[src/rtl/morse_decoder.sv]
// rtl/morse_decoder.sv - Morse receiver: times key marks/spaces, decodes ITU digits and letters.
module morse_decoder #(
    parameter int CNT_W    = 24,
    parameter int DOT_MAX  = 12500000,
    parameter int CHAR_GAP = 25000000
) (
    input  logic       clk,
    input  logic       reset,
    input  logic       key,
    output logic [5:0] num,
    output logic       ready,
    output logic       error,
    output logic [4:0] ponto,
    output logic [4:0] traco
);

    typedef enum logic [1:0] {S_IDLE, S_MARK, S_SPACE, S_DECODE} state_t;

    localparam logic [CNT_W-1:0] CNT_ONE   = CNT_W'(1);
    localparam logic [CNT_W-1:0] DOT_MAX_C = CNT_W'(DOT_MAX);
    localparam logic [CNT_W-1:0] GAP_LAST  = CNT_W'(CHAR_GAP - 1);

    state_t           state_q;
    logic             key_meta_q, key_s_q;
    logic [CNT_W-1:0] cnt_q;
    logic [2:0]       len_q;
    logic [4:0]       dot_q, dash_q;
    logic             ovf_q;
    logic [5:0]       num_q;
    logic             ready_q, error_q;
    logic [4:0]       ponto_q, traco_q;

    logic [CNT_W-1:0] cnt_sat;
    logic [4:0]       elem_mask;
    logic             is_dot;
    logic [6:0]       lut;

    // Elements are stored left-aligned; the dash mask plus length identifies a symbol.
    function automatic logic [6:0] lookup(input logic [2:0] len, input logic [4:0] dash);
        case ({len, dash})
            8'b001_00000: lookup = {1'b1, 6'd14};
            8'b001_10000: lookup = {1'b1, 6'd29};
            8'b010_00000: lookup = {1'b1, 6'd18};
            8'b010_01000: lookup = {1'b1, 6'd10};
            8'b010_10000: lookup = {1'b1, 6'd23};
            8'b010_11000: lookup = {1'b1, 6'd22};
            8'b011_00000: lookup = {1'b1, 6'd28};
            8'b011_00100: lookup = {1'b1, 6'd30};
            8'b011_01000: lookup = {1'b1, 6'd27};
            8'b011_01100: lookup = {1'b1, 6'd32};
            8'b011_10000: lookup = {1'b1, 6'd13};
            8'b011_10100: lookup = {1'b1, 6'd20};
            8'b011_11000: lookup = {1'b1, 6'd16};
            8'b011_11100: lookup = {1'b1, 6'd24};
            8'b100_00000: lookup = {1'b1, 6'd17};
            8'b100_00010: lookup = {1'b1, 6'd31};
            8'b100_00100: lookup = {1'b1, 6'd15};
            8'b100_01000: lookup = {1'b1, 6'd21};
            8'b100_01100: lookup = {1'b1, 6'd25};
            8'b100_01110: lookup = {1'b1, 6'd19};
            8'b100_10000: lookup = {1'b1, 6'd11};
            8'b100_10010: lookup = {1'b1, 6'd33};
            8'b100_10100: lookup = {1'b1, 6'd12};
            8'b100_10110: lookup = {1'b1, 6'd34};
            8'b100_11000: lookup = {1'b1, 6'd35};
            8'b100_11010: lookup = {1'b1, 6'd26};
            8'b101_11111: lookup = {1'b1, 6'd0};
            8'b101_01111: lookup = {1'b1, 6'd1};
            8'b101_00111: lookup = {1'b1, 6'd2};
            8'b101_00011: lookup = {1'b1, 6'd3};
            8'b101_00001: lookup = {1'b1, 6'd4};
            8'b101_00000: lookup = {1'b1, 6'd5};
            8'b101_10000: lookup = {1'b1, 6'd6};
            8'b101_11000: lookup = {1'b1, 6'd7};
            8'b101_11100: lookup = {1'b1, 6'd8};
            8'b101_11110: lookup = {1'b1, 6'd9};
            default:      lookup = {1'b0, 6'd63};
        endcase
    endfunction

    assign cnt_sat   = (cnt_q == {CNT_W{1'b1}}) ? cnt_q : cnt_q + CNT_ONE;
    assign elem_mask = 5'b10000 >> len_q;
    assign is_dot    = (cnt_q <= DOT_MAX_C);
    assign lut       = lookup(len_q, dash_q);

    always_ff @(posedge clk or posedge reset) begin
        if (reset) begin
            state_q    <= S_IDLE;
            key_meta_q <= 1'b0;
            key_s_q    <= 1'b0;
            cnt_q      <= '0;
            len_q      <= '0;
            dot_q      <= '0;
            dash_q     <= '0;
            ovf_q      <= 1'b0;
            num_q      <= '0;
            ready_q    <= 1'b0;
            error_q    <= 1'b0;
            ponto_q    <= '0;
            traco_q    <= '0;
        end else begin
            key_meta_q <= key;
            key_s_q    <= key_meta_q;
            ready_q    <= 1'b0;
            error_q    <= 1'b0;
            case (state_q)
                S_IDLE: begin
                    if (key_s_q) begin
                        state_q <= S_MARK;
                        cnt_q   <= CNT_ONE;
                    end
                end
                S_MARK: begin
                    if (key_s_q) begin
                        cnt_q <= cnt_sat;
                    end else begin
                        // A sixth element only flags overflow; the captured pattern stays as-is.
                        if (len_q < 3'd5) begin
                            if (is_dot) dot_q  <= dot_q | elem_mask;
                            else        dash_q <= dash_q | elem_mask;
                            len_q <= len_q + 3'd1;
                        end else begin
                            ovf_q <= 1'b1;
                        end
                        state_q <= S_SPACE;
                        cnt_q   <= CNT_ONE;
                    end
                end
                S_SPACE: begin
                    if (key_s_q) begin
                        state_q <= S_MARK;
                        cnt_q   <= CNT_ONE;
                    end else begin
                        cnt_q <= cnt_sat;
                        if (cnt_q >= GAP_LAST) state_q <= S_DECODE;
                    end
                end
                S_DECODE: begin
                    if (lut[6] && !ovf_q) begin
                        num_q   <= lut[5:0];
                        ready_q <= 1'b1;
                    end else begin
                        num_q   <= 6'd63;
                        error_q <= 1'b1;
                    end
                    ponto_q <= dot_q;
                    traco_q <= dash_q;
                    dot_q   <= '0;
                    dash_q  <= '0;
                    len_q   <= '0;
                    ovf_q   <= 1'b0;
                    cnt_q   <= CNT_ONE;
                    state_q <= key_s_q ? S_MARK : S_IDLE;
                end
                default: state_q <= S_IDLE;
            endcase
        end
    end

    assign num   = num_q;
    assign ready = ready_q;
    assign error = error_q;
    assign ponto = ponto_q;
    assign traco = traco_q;

endmodule

[config.mk]
export PLATFORM = asap7
export DESIGN_NAME = morse_decoder
export DESIGN_NICKNAME = d
export VERILOG_FILES = /design/src/rtl/morse_decoder.sv
export SDC_FILE = /design/constraint.sdc
export NUM_CORES = 1
export LEC_CHECK = 0
export ABC_CLOCK_PERIOD_IN_PS = 433
export BUFFER_PORTS_ARGS = -buffer_cell BUFx4_ASAP7_75t_R
export CAP_MARGIN = 20
export CORE_ASPECT_RATIO = 1.5
export CORE_MARGIN = 2.5
export CORE_UTILIZATION = 60
export CORNER = TC
export CTS_CLUSTER_DIAMETER = 40
export DETAILED_ROUTE_END_ITERATION = 8
export PLACE_DENSITY_LB_ADDON = 0.08
export SLEW_MARGIN = 25
export SYNTH_ARGS = -nofsm -noshare
export SYNTH_HDL_FRONTEND = slang
export SYNTH_SLANG_ARGS = --single-unit
export TNS_END_PERCENT = 10
[constraint.sdc]
# times in ps, capacitances in fF
create_clock -name clk -period 433 [get_ports clk]
set_clock_uncertainty 5 [all_clocks]
set_input_delay 43.3 -clock clk [delete_from_list [all_inputs] [get_ports clk]]
set_output_delay 43.3 -clock clk [all_outputs]
set_load 2 [all_outputs]
==> results.json, run 1 <==
{
  "n_antenna_cell": 0,
  "ir_worst_vdd_mv": 4.00,
  "grt_max_degree": 29,
  "synth_area_leaders": "DFFASRHQNx1 40%, OA21x2 6.7%, AND3x1 4.5%",
  "drt-total-wl_um": 1170,
  "power.density_nw_per_um2": 10400,
  "regArea_um2": 22.7,
  "synth_top_area_cell": "DFFASRHQNx1",
  "synth_seq_cells": 60,
  "postCtsSetupRepairBufs": 0,
  "ys.flop_type": "DFFASRHQNx1",
  "fin_crit_sh_pct": 82.9,
  "tritoncts": "done",
  "max-slew-margin-rel_pct": 57.8,
  "critPathLaunchType": "flip-flop",
  "multi_input_comb_area_um2": 29.5,
  "dr.pass1.iters": 4,
  "root_buffer": "BUFx4",
  "drc": 0,
  "drt_iter0_markers": 180,
  "status": "finished clean",
  "yosysSeqAreaShare_pct": 40.3,
  "synth.most_common_cell": "DFFASRHQNx1",
  "cp_cell_sequence": "INVx1, AND3x1, AOI22x1, AND3x1, AND5x2, OA31x2",
  "die_w_um": 12.9,
  "fin_crit_ps": 359,
  "async_flop_share_pct": 100,
  "core-area_um2": 90.9,
  "end_kind": "flip-flop",
  "crit_slowest_cell": "DFFASRHQNx1",
  "crit_top_cell": "AND3x1",
  "drv_cap": 0,
  "h-tree-depth": 3,
  "vias": 4242,
  "syn_to_final_growth_pct": 14.8,
  "crit_required_ps": 474,
  "cts_buffer_depth": 2,
  "cts.sinks": 60,
  "ys_warn_count": 1,
  "synthTopCellsByCount": "60 x DFFASRHQNx1, 56 x INVx1, 37 x OA21x2",
  "worst_pin_slew_ps": 135,
  "clk_pin_slew_ps": 24,
  "slew_violations": 0,
  "yosysTopAreaCellShare_pct": 40.3,
  "reg2reg_depth": 6,
  "finalSetupViolCount": 0,
  "port_buffers": 20,
  "num-nets-final": 500,
  "fin_tns_setup_ps": 0,
  "grt_usage_pct": 6.57,
  "hold_depth": 3,
  "cp.arrival_ps": 400,
  "num_rows": 43,
  "grt_pass1_wl_um": 1870,
  "grt_pass1_vias": 3888,
  "fp.dieArea_um2": 218,
  "synth.distinct_cells": 36,
  "dieHeight_um": 16.9,
  "synthCells": 420,
  "finalHoldViolCount": 0,
  "final_layout_size_suffix_gt1_share_pct": 25.7,
  "syn-cell-area_um2": 56.4,
  "rsz0062_at_grt": "no",
  "ioPinCount": 21,
  "max_stage_delay_ps": 114,
  "p_leak_nw": 46.1,
  "vias_per_cell": 7.21,
  "fillers": 498,
  "final_util_pct": 71.2,
  "power_w": 0.000673,
  "place.gp.congestion": 0.687,
  "gr-total-overflow": 0,
  "ant_nets": 0,
  "numCtsBuffers": 9,
  "initial_core_util_pct": 62.0,
  "worstSetupPathType": "flip-flop to flip-flop",
  "clock_latency_ps": 64,
  "cp_max_fo": 15,
  "hold_path.class": "input pin to flip-flop",
  "synth.avg_cell_area_um2": 0.134,
  "wl_per_cell_um": 1.99,
  "dp_hpwl_um": 884,
  "fmax_mhz": 2790
}
[worst max-delay path, delay by kind of cell, from the launching register on]
family	cells	cell delay (ps)
AOI/OAI and AO/OA	2	57
and+or+nand+nor	3	109
DFF	1	114
buffers and inverters	1	53
[sequential cells by signal, summed over array words and instances, names as in the netlist, 2 cells and up]
name and count:
cnt_q 24, num 6, dash_q 5, dot_q 5, ponto 5, traco 5, len_q 3, state_q 2
[cell type report]
cell class | count | share of cell area, %
tie | 60 | 4.05
tap | 86 | 3.87
clock buffer | 10 | 1.73
clock inverter | 6 | 0.879
inverter | 56 | 3.81
sequential | 60 | 35.1
timing repair buffer | 30 | 4.98
multi-input combinational | 280 | 45.5
[where the power goes]
group          internal [W]  switching [W]
logic              0.000152       0.000171
clock network     0.0000545      0.0000703
registers          0.000183      0.0000424
[logic make-up after synthesis]
logic type / after synthesis / share of synthesized area (%)
AO/OA/AOI/OAI: 127 / 25.8
AND/OR/NAND/NOR: 151 / 25.9
buffers and inverters: 79 / 7.32
other: 1 / 0.0776
XOR/XNOR: 2 / 0.569
flip-flops: 60 / 40.3
[through the flow]
stage                     instances  hold slack [ps]  setup slack [ps]  cell area, µm²
after floorplan                 479             27.9               100            59.0
after global placement          567             41.7              88.3            62.3
after detailed placement        569             42.2              83.9            62.8
after CTS                       587            0.195              81.0            64.6
after global routing            588             12.5              66.1            64.7
final                           588             15.9              74.0            64.7
[routing by layer]
layer  GRT usage [%]  vias to the layer above  wire [µm]
M7                 0                        -          1
M6                 0                        2          0
M5              2.30                        2         46
M4              1.77                       48         86
M3              15.4                      265        685
M2              12.0                     2326        349
M1                 -                     1599          -
[layout by cell type (no fill, tap or decap), types with 3 or more instances in the layout]
cell         Yosys  layout
OA211x2          7       7
NOR2x1          14      14
OR3x1           13      13
AND2x2          18      18
NAND3x1          3       3
AND4x1          12      12
BUFx4            0      29
OR2x2            8       8
AND3x1          29      29
AOI211x1         3       3
INVx1           56      55
AO32x1           7       7
BUFx2           23       3
AO22x1          10      10
AOI21x1         13      13
OA22x2           5       5
BUFx3            0       5
OA21x2          37      37
AND5x1           3       3
OAI21x1         12      12
TIEHIx1          1      60
AO221x1          3       3
NOR3x1           4       4
AO21x1          23      23
NAND2x1         22      22
DFFASRHQNx1     60      60
OR5x1            5       5
OR4x1           18      18
[what timing repair did]
action,4_1_cts,5_1_grt
hold buffers,2,1
resized for setup,0,0
endpoints found under the hold margin,1,2
[path summary, 6_finish.rpt]
kind / from / endpoint / slack, ps
worst min-delay path: key / key_meta_q / 16
worst min register to register: key_meta_q / key_s_q / 38
worst max-delay path: dash_q[3] / num[4] / 74
worst max register to register: dash_q[3] / num[4] / 74
max in group asynchronous: reset / cnt_q[23] / 334
min in group asynchronous: reset / ponto[1] / 18
No activity file was read; power rests on OpenSTA's default activity.
==> run 2, diff against run 1 <==
- ABC_AREA: unset -> 1
- ABC_CLOCK_PERIOD_IN_PS: 433 -> 370
- clock period: 433 -> 370 ps (I/O delays scaled with it)
==> run 2 against run 1 <==
Sequential power is 20% higher. Global-route usage hardly changed. Die area is 13% higher. Critical endpoint is now num[5]. Largest power group unchanged.
==> results.json, run 2 <==
{
  "status": "finished clean",
  "clock_latency_ps": 62,
  "drc": 0,
  "place.gp.congestion": 0.577,
  "grt_pass1_vias": 4423,
  "final_layout_size_suffix_gt1_share_pct": 22.6,
  "fin_crit_ps": 356,
  "top_register": "cnt_q",
  "end_kind": "flip-flop",
  "cts.sinks": 60,
  "port_buffers": 20,
  "num_rows": 47,
  "drt_iter0_markers": 96,
  "grt_usage_pct": 6.55,
  "h-tree-depth": 3,
  "synth_top_area_cell": "DFFASRHQNx1",
  "cp_cell_sequence": "NAND2x1, NOR2x2, OAI21x1, NAND2x1, NOR2x1, NAND2x1, OAI21x1, OAI21x1, NAND2x2",
  "synth.most_common_cell": "NAND2x1",
  "fin_crit_sh_pct": 96.3,
  "fin_ws_ps": 13.8,
  "initial_core_util_pct": 61.9,
  "grt_pass1_wl_um": 2140,
  "yosysSeqAreaShare_pct": 33.5,
  "ir_worst_vdd_mv": 3.83,
  "yosys.area_share.adder_pct": 0,
  "n_antenna_cell": 0,
  "rsz0062_at_grt": "no",
  "dr.pass1.iters": 4,
  "cp_max_fo": 8,
  "synth.distinct_cells": 34,
  "dp_hpwl_um": 1070,
  "cts_buffer_depth": 2,
  "ys.flop_type": "DFFASRHQNx1",
  "ant_nets": 0,
  "worstSetupPathType": "flip-flop to flip-flop",
  "syn_to_final_growth_pct": 13.2,
  "dr_wl_m3_um": 800,
  "placedCellCount": 712,
  "root_buffer": "BUFx4",
  "fp.dieArea_um2": 247,
  "tritoncts": "done",
  "max-slew-margin-rel_pct": 46.7,
  "num-nets-final": 636,
  "wl_per_cell_um": 1.79,
  "vias_per_cell": 6.44,
  "largest_register_ffs": 24,
  "finalSetupViolCount": 0,
  "fmax_mhz": 2810,
  "worst_pin_slew_ps": 170,
  "slew_violations": 0,
  "synth_seq_cells": 60,
  "fin_tns_setup_ps": 0,
  "path_buf_inv": 0,
  "vias": 4706,
  "dr_wl_m4_um": 67,
  "path_delay_family": "simple AND/OR/NAND/NOR gates",
  "synth_compound_area_share_pct": 20.0,
  "power.density_nw_per_um2": 12300,
  "async_flop_share_pct": 100,
  "cp.arrival_ps": 395,
  "synth.avg_cell_area_um2": 0.126,
  "grt_max_degree": 40,
  "syn-cell-area_um2": 67.9,
  "critPathLaunchType": "flip-flop",
  "yosysTopAreaCellShare_pct": 33.5,
  "ys_warn_count": 1,
  "synth_comb_area_leader": "simple AND/OR/NAND/NOR gates",
  "core-area_um2": 110,
  "finalHoldViolCount": 0,
  "dieHeight_um": 18.0,
  "ioPinCount": 21,
  "max_stage_delay_ps": 99,
  "drv_cap": 0,
  "crit_slowest_cell": "DFFASRHQNx1",
  "p_leak_nw": 55.1,
  "numCtsBuffers": 9,
  "crit_required_ps": 409,
  "layout_commonest_cell": "NAND2x1",
  "synthSimpleGateAreaFrac_pct": 38.1,
  "synth_area_leaders": "DFFASRHQNx1 34%, NAND2x1 11%, NOR2x1 8.0%",
  "drt-total-wl_um": 1310,
  "die_w_um": 13.7,
  "gr-total-overflow": 0,
  "layout.cells.non_filler": 731,
  "wl_m2_um": 410,
  "synthTopCellsByCount": "87 x NAND2x1, 69 x INVx1, 62 x NOR2x1",
  "synthCells": 538,
  "final_cell_mix": "87 x NAND2x1, 68 x INVx1, 62 x NOR2x1",
  "synth-xor-area-share_pct": 0,
  "clk_pin_slew_ps": 22,
  "hold_path.class": "input pin to flip-flop",
  "pre_cts_ws_ps": 15.8
}
run 2: changes by cell type after synthesis, moves of 10 or more:
cell,previous run,this run
AND3x1,29,12
AO21x1,23,35
BUFx2,23,6
INVx1,56,69
INVx2,0,10
NAND2x1,22,87
NAND2x2,0,18
NAND3x1,3,13
NOR2x1,14,62
OA21x2,37,19
OAI21x1,12,41
run 2: power by group:
part	leakage, nW	switching [W]	internal [W]
combinational	43.7	0.000322	0.000211
sequential	9.41	0.0000524	0.000219
clock	1.97	0.0000711	0.0000702
total	55.1	0.000446	0.000500
run 2: kinds of logic after synthesis:
family,count (synthesis)
compound gates,125
buf+inv,97
flops,60
other cells,1
simple gates,255
run 2: layer usage:
layer  vias up  global-route usage, %  share of wire, %
M1        1850                      -                 -
M2        2620                   11.6                31
M3         198                   16.5                61
M4          38                   1.27               5.1
M5           0                   1.71               2.6
M6           0                      0                 0
M7           -                      0                 0
run 2: path summary, 6_finish.rpt:
| kind | from | depth (start not counted) | slack [ps] | end |
|---|---|---|---|---|
| setup / recovery | dash_q[3] | 9 | 14 | num[5] |
| hold / removal | key | 3 | 11 | key_meta_q |
| setup reg to reg | dash_q[3] | 9 | 14 | num[5] |
| hold reg to reg | key_meta_q | 1 | 42 | key_s_q |
| max in group asynchronous | reset | 3 | 246 | traco[3] |
| min in group asynchronous | reset | 2 | 14 | num[0] |
run 2: stage by stage:
| step | cell area, µm² | total power, W | utilization [%] | hold WS [ps] |
|---|---|---|---|---|
| 6_report | 76.8 | 0.000946 | 70.1 | 10.6 |
| 4_1_cts | 76.7 | 0.000947 | 69.9 | 8.06 |
| 3_5_place_dp | 74.9 | 0.000806 | 68.3 | 43.4 |
| 2_1_floorplan | 70.5 | 0.000718 | - | 21.6 |
| 5_1_grt | 76.8 | 0.000981 | 70.1 | 6.19 |
| 3_3_place_gp | 74.9 | 0.000800 | 68.3 | 42.0 |
run 2: cell type report:
| class | instances | area [µm²] |
|---|---|---|
| clock inverters | 3 | 0.248 |
| clock buffers | 12 | 1.37 |
| inverters | 81 | 3.78 |
| fillers | 627 | 32.8 |
| tie cells | 60 | 2.62 |
| flip-flops and latches | 60 | 22.7 |
| multi-input cells | 380 | 39.4 |
| well taps | 94 | 2.74 |
| repair buffers | 41 | 3.91 |
run 2: what timing repair did:
action | in CTS | in global routing
setup buffers | 0 | 2
endpoints found under the hold margin | 1 | 0
gates resized for setup | 0 | 0
setup endpoints to repair | 0 | 3
hold buffers | 2 | 0
run 2: worst reg2reg max path, stage delays in order (launching register included):
cell,delay [ps]
DFFASRHQNx1,99
NAND2x1,52
NOR2x2,29
OAI21x1,25
NAND2x1,20
NOR2x1,16
NAND2x1,11
OAI21x1,41
OAI21x1,26
NAND2x2,16
==> run 3, diff against run 2 <==
- CORE_UTILIZATION: 60 -> 35
- CTS_BUF_LIST: unset -> BUFx4_ASAP7_75t_R
- GPL_TIMING_DRIVEN: unset -> 0
==> run 3 against run 2 <==
Clock-buffer cell count is 3 lower. Power is 0.64% higher. Hold slack worse by 3.2 ps. Clock power is 6% lower. Sequential cell count stayed put. Worst setup slack better by 1.2 ps. Sequential power is 7% lower. Routed wire length is 13% higher. Core utilization is 29 points lower. Final area is 1.9% higher. First-iteration DRC count is 19% lower. Global-route usage is 1.4 points lower.
==> results.json, run 3 (synthesized netlist as in run 2, its figures left out) <==
{
  "slew_violations": 0,
  "fmax_mhz": 2820,
  "fp.dieArea_um2": 361,
  "status": "finished clean",
  "multi_input_comb_area_um2": 39.4,
  "rsz0062_at_grt": "no",
  "gr-total-overflow": 0,
  "dr_wl_m3_um": 911,
  "post_cts_resized": 0,
  "grt_max_degree": 33,
  "power.density_nw_per_um2": 12200,
  "cts.sinks": 60,
  "drt-total-wl_um": 1490,
  "layout.cells.non_filler": 763,
  "final_layout_size_suffix_gt1_share_pct": 22.8,
  "cts_buffer_depth": 2,
  "crit_required_ps": 412,
  "fin_crit_ps": 355,
  "dr.pass1.iters": 4,
  "initial_core_util_pct": 35.9,
  "ir_worst_vdd_mv": 5.03,
  "clk_pin_slew_ps": 25,
  "worst_pin_slew_ps": 126,
  "grt_pass1_wl_um": 2340,
  "fin_crit_sh_pct": 95.9,
  "clock_latency_ps": 65,
  "worstSetupPathType": "flip-flop to flip-flop",
  "drc": 0,
  "cp.arrival_ps": 397,
  "wl_m2_um": 498,
  "placedCellCount": 742,
  "hold_path.class": "input pin to async pin",
  "numCtsBuffers": 9,
  "drt_iter0_markers": 78,
  "cp_max_fo": 8,
  "core-area_um2": 189,
  "tritoncts": "done",
  "regArea_um2": 22.7,
  "fillers": 1018,
  "ioPinCount": 21,
  "die_w_um": 16.4,
  "final_cell_mix": "87 x NAND2x1, 68 x INVx1, 62 x NOR2x1",
  "syn_to_final_growth_pct": 15.4,
  "critPathLaunchType": "flip-flop",
  "grt_pass1_vias": 4418,
  "root_buffer": "BUFx4",
  "p_leak_nw": 56.0,
  "num-nets-final": 637,
  "h-tree-depth": 3,
  "vias": 4639,
  "dieHeight_um": 22.1,
  "layout_commonest_cell": "NAND2x1",
  "wl_per_cell_um": 1.95,
  "power_w": 0.000952,
  "fin_tns_setup_ps": 0,
  "timing.hold.ws_ps": 7.38,
  "drv_cap": 0,
  "grt_usage_pct": 5.12,
  "end_kind": "flip-flop",
  "top_register": "cnt_q",
  "ant_nets": 0,
  "finalHoldViolCount": 0,
  "dp_hpwl_um": 1200,
  "largest_register_ffs": 24,
  "max-slew-margin-rel_pct": 60.6,
  "finalSetupViolCount": 0,
  "port_buffers": 20,
  "n_antenna_cell": 0,
  "vias_per_cell": 6.08,
  "num_rows": 62,
  "place.gp.congestion": 0.532,
  "dr_wl_m4_um": 42
}
-- run 3: cell types whose count changed in the layout (fill, tap and decap cells not counted), moves of 2 or more --
cell,change
BUFx3,-13
BUFx6f,+2
BUFx2,+6
BUFx12f,+2
INVx4,+2
BUFx4f,+2
-- run 3: what timing repair did --
item,in CTS,in global routing
setup buffers,0,2
hold endpoints to repair,29,0
hold buffers,3,0
setup endpoints to repair,0,4
-- run 3: area by class of cell --
class	count	area share (%)
multi-input cells	380	50.3
flip-flops and latches	60	29.0
inverters	81	4.84
well taps	124	4.62
repair buffers	26	3.52
tie cells	60	3.35
plain buffers	16	2.42
clock buffers	9	1.17
clock inverters	7	0.689
-- run 3: routing by layer --
metal | GRT usage (%) | up-vias | part of all wire, %
M4 | 1.13 | 31 | 2.8
M7 | 0 | - | 0
M2 | 9.02 | 2639 | 34
M1 | - | 1853 | -
M3 | 12.9 | 116 | 61
M6 | 0 | 0 | 0
M5 | 1.21 | 0 | 2.2
-- run 3: through the flow --
| stage | setup slack [ps] | instance area [µm²] | util [%] |
|---|---|---|---|
| 2_1_floorplan | 50.6 | 70.5 | - |
| 3_3_place_gp | 18.2 | 76.1 | 40.3 |
| 3_5_place_dp | 15.6 | 76.5 | 40.5 |
| 4_1_cts | 11.6 | 78.1 | 41.4 |
| 5_1_grt | 6.68 | 78.3 | 41.4 |
| 6_report | 15.0 | 78.3 | 41.4 |
-- run 3: critical path, cell delays in order (launching register included) --
cell and delay (ps):
DFFASRHQNx1 88, INVx2 33, NAND2x1 33, INVx1 20, NAND3x1 28, OAI21x1 20
NOR2x1 16, NAND2x1 12, OAI21x1 41, OAI21x1 26, NAND2x2 15
-- run 3: path summary, 6_finish.rpt --
check / depth (start not counted) / slack [ps] / startpoint / to
max in group asynchronous: 4 / 270 / reset / dot_q[2]
worst min register to register: 1 / 42 / key_meta_q / key_s_q
worst max register to register: 10 / 15 / dash_q[1] / num[1]
min in group clk: 3 / 8 / key / key_meta_q
worst min-delay path: 3 / 7 / reset / error
worst max-delay path: 10 / 15 / dash_q[1] / num[1]
-- run 3: power breakdown --
group	internal [W]	switching [W]
Combinational	0.000223	0.000343
Sequential	0.000218	0.0000340
Clock	0.0000514	0.0000818
Total	0.000493	0.000459
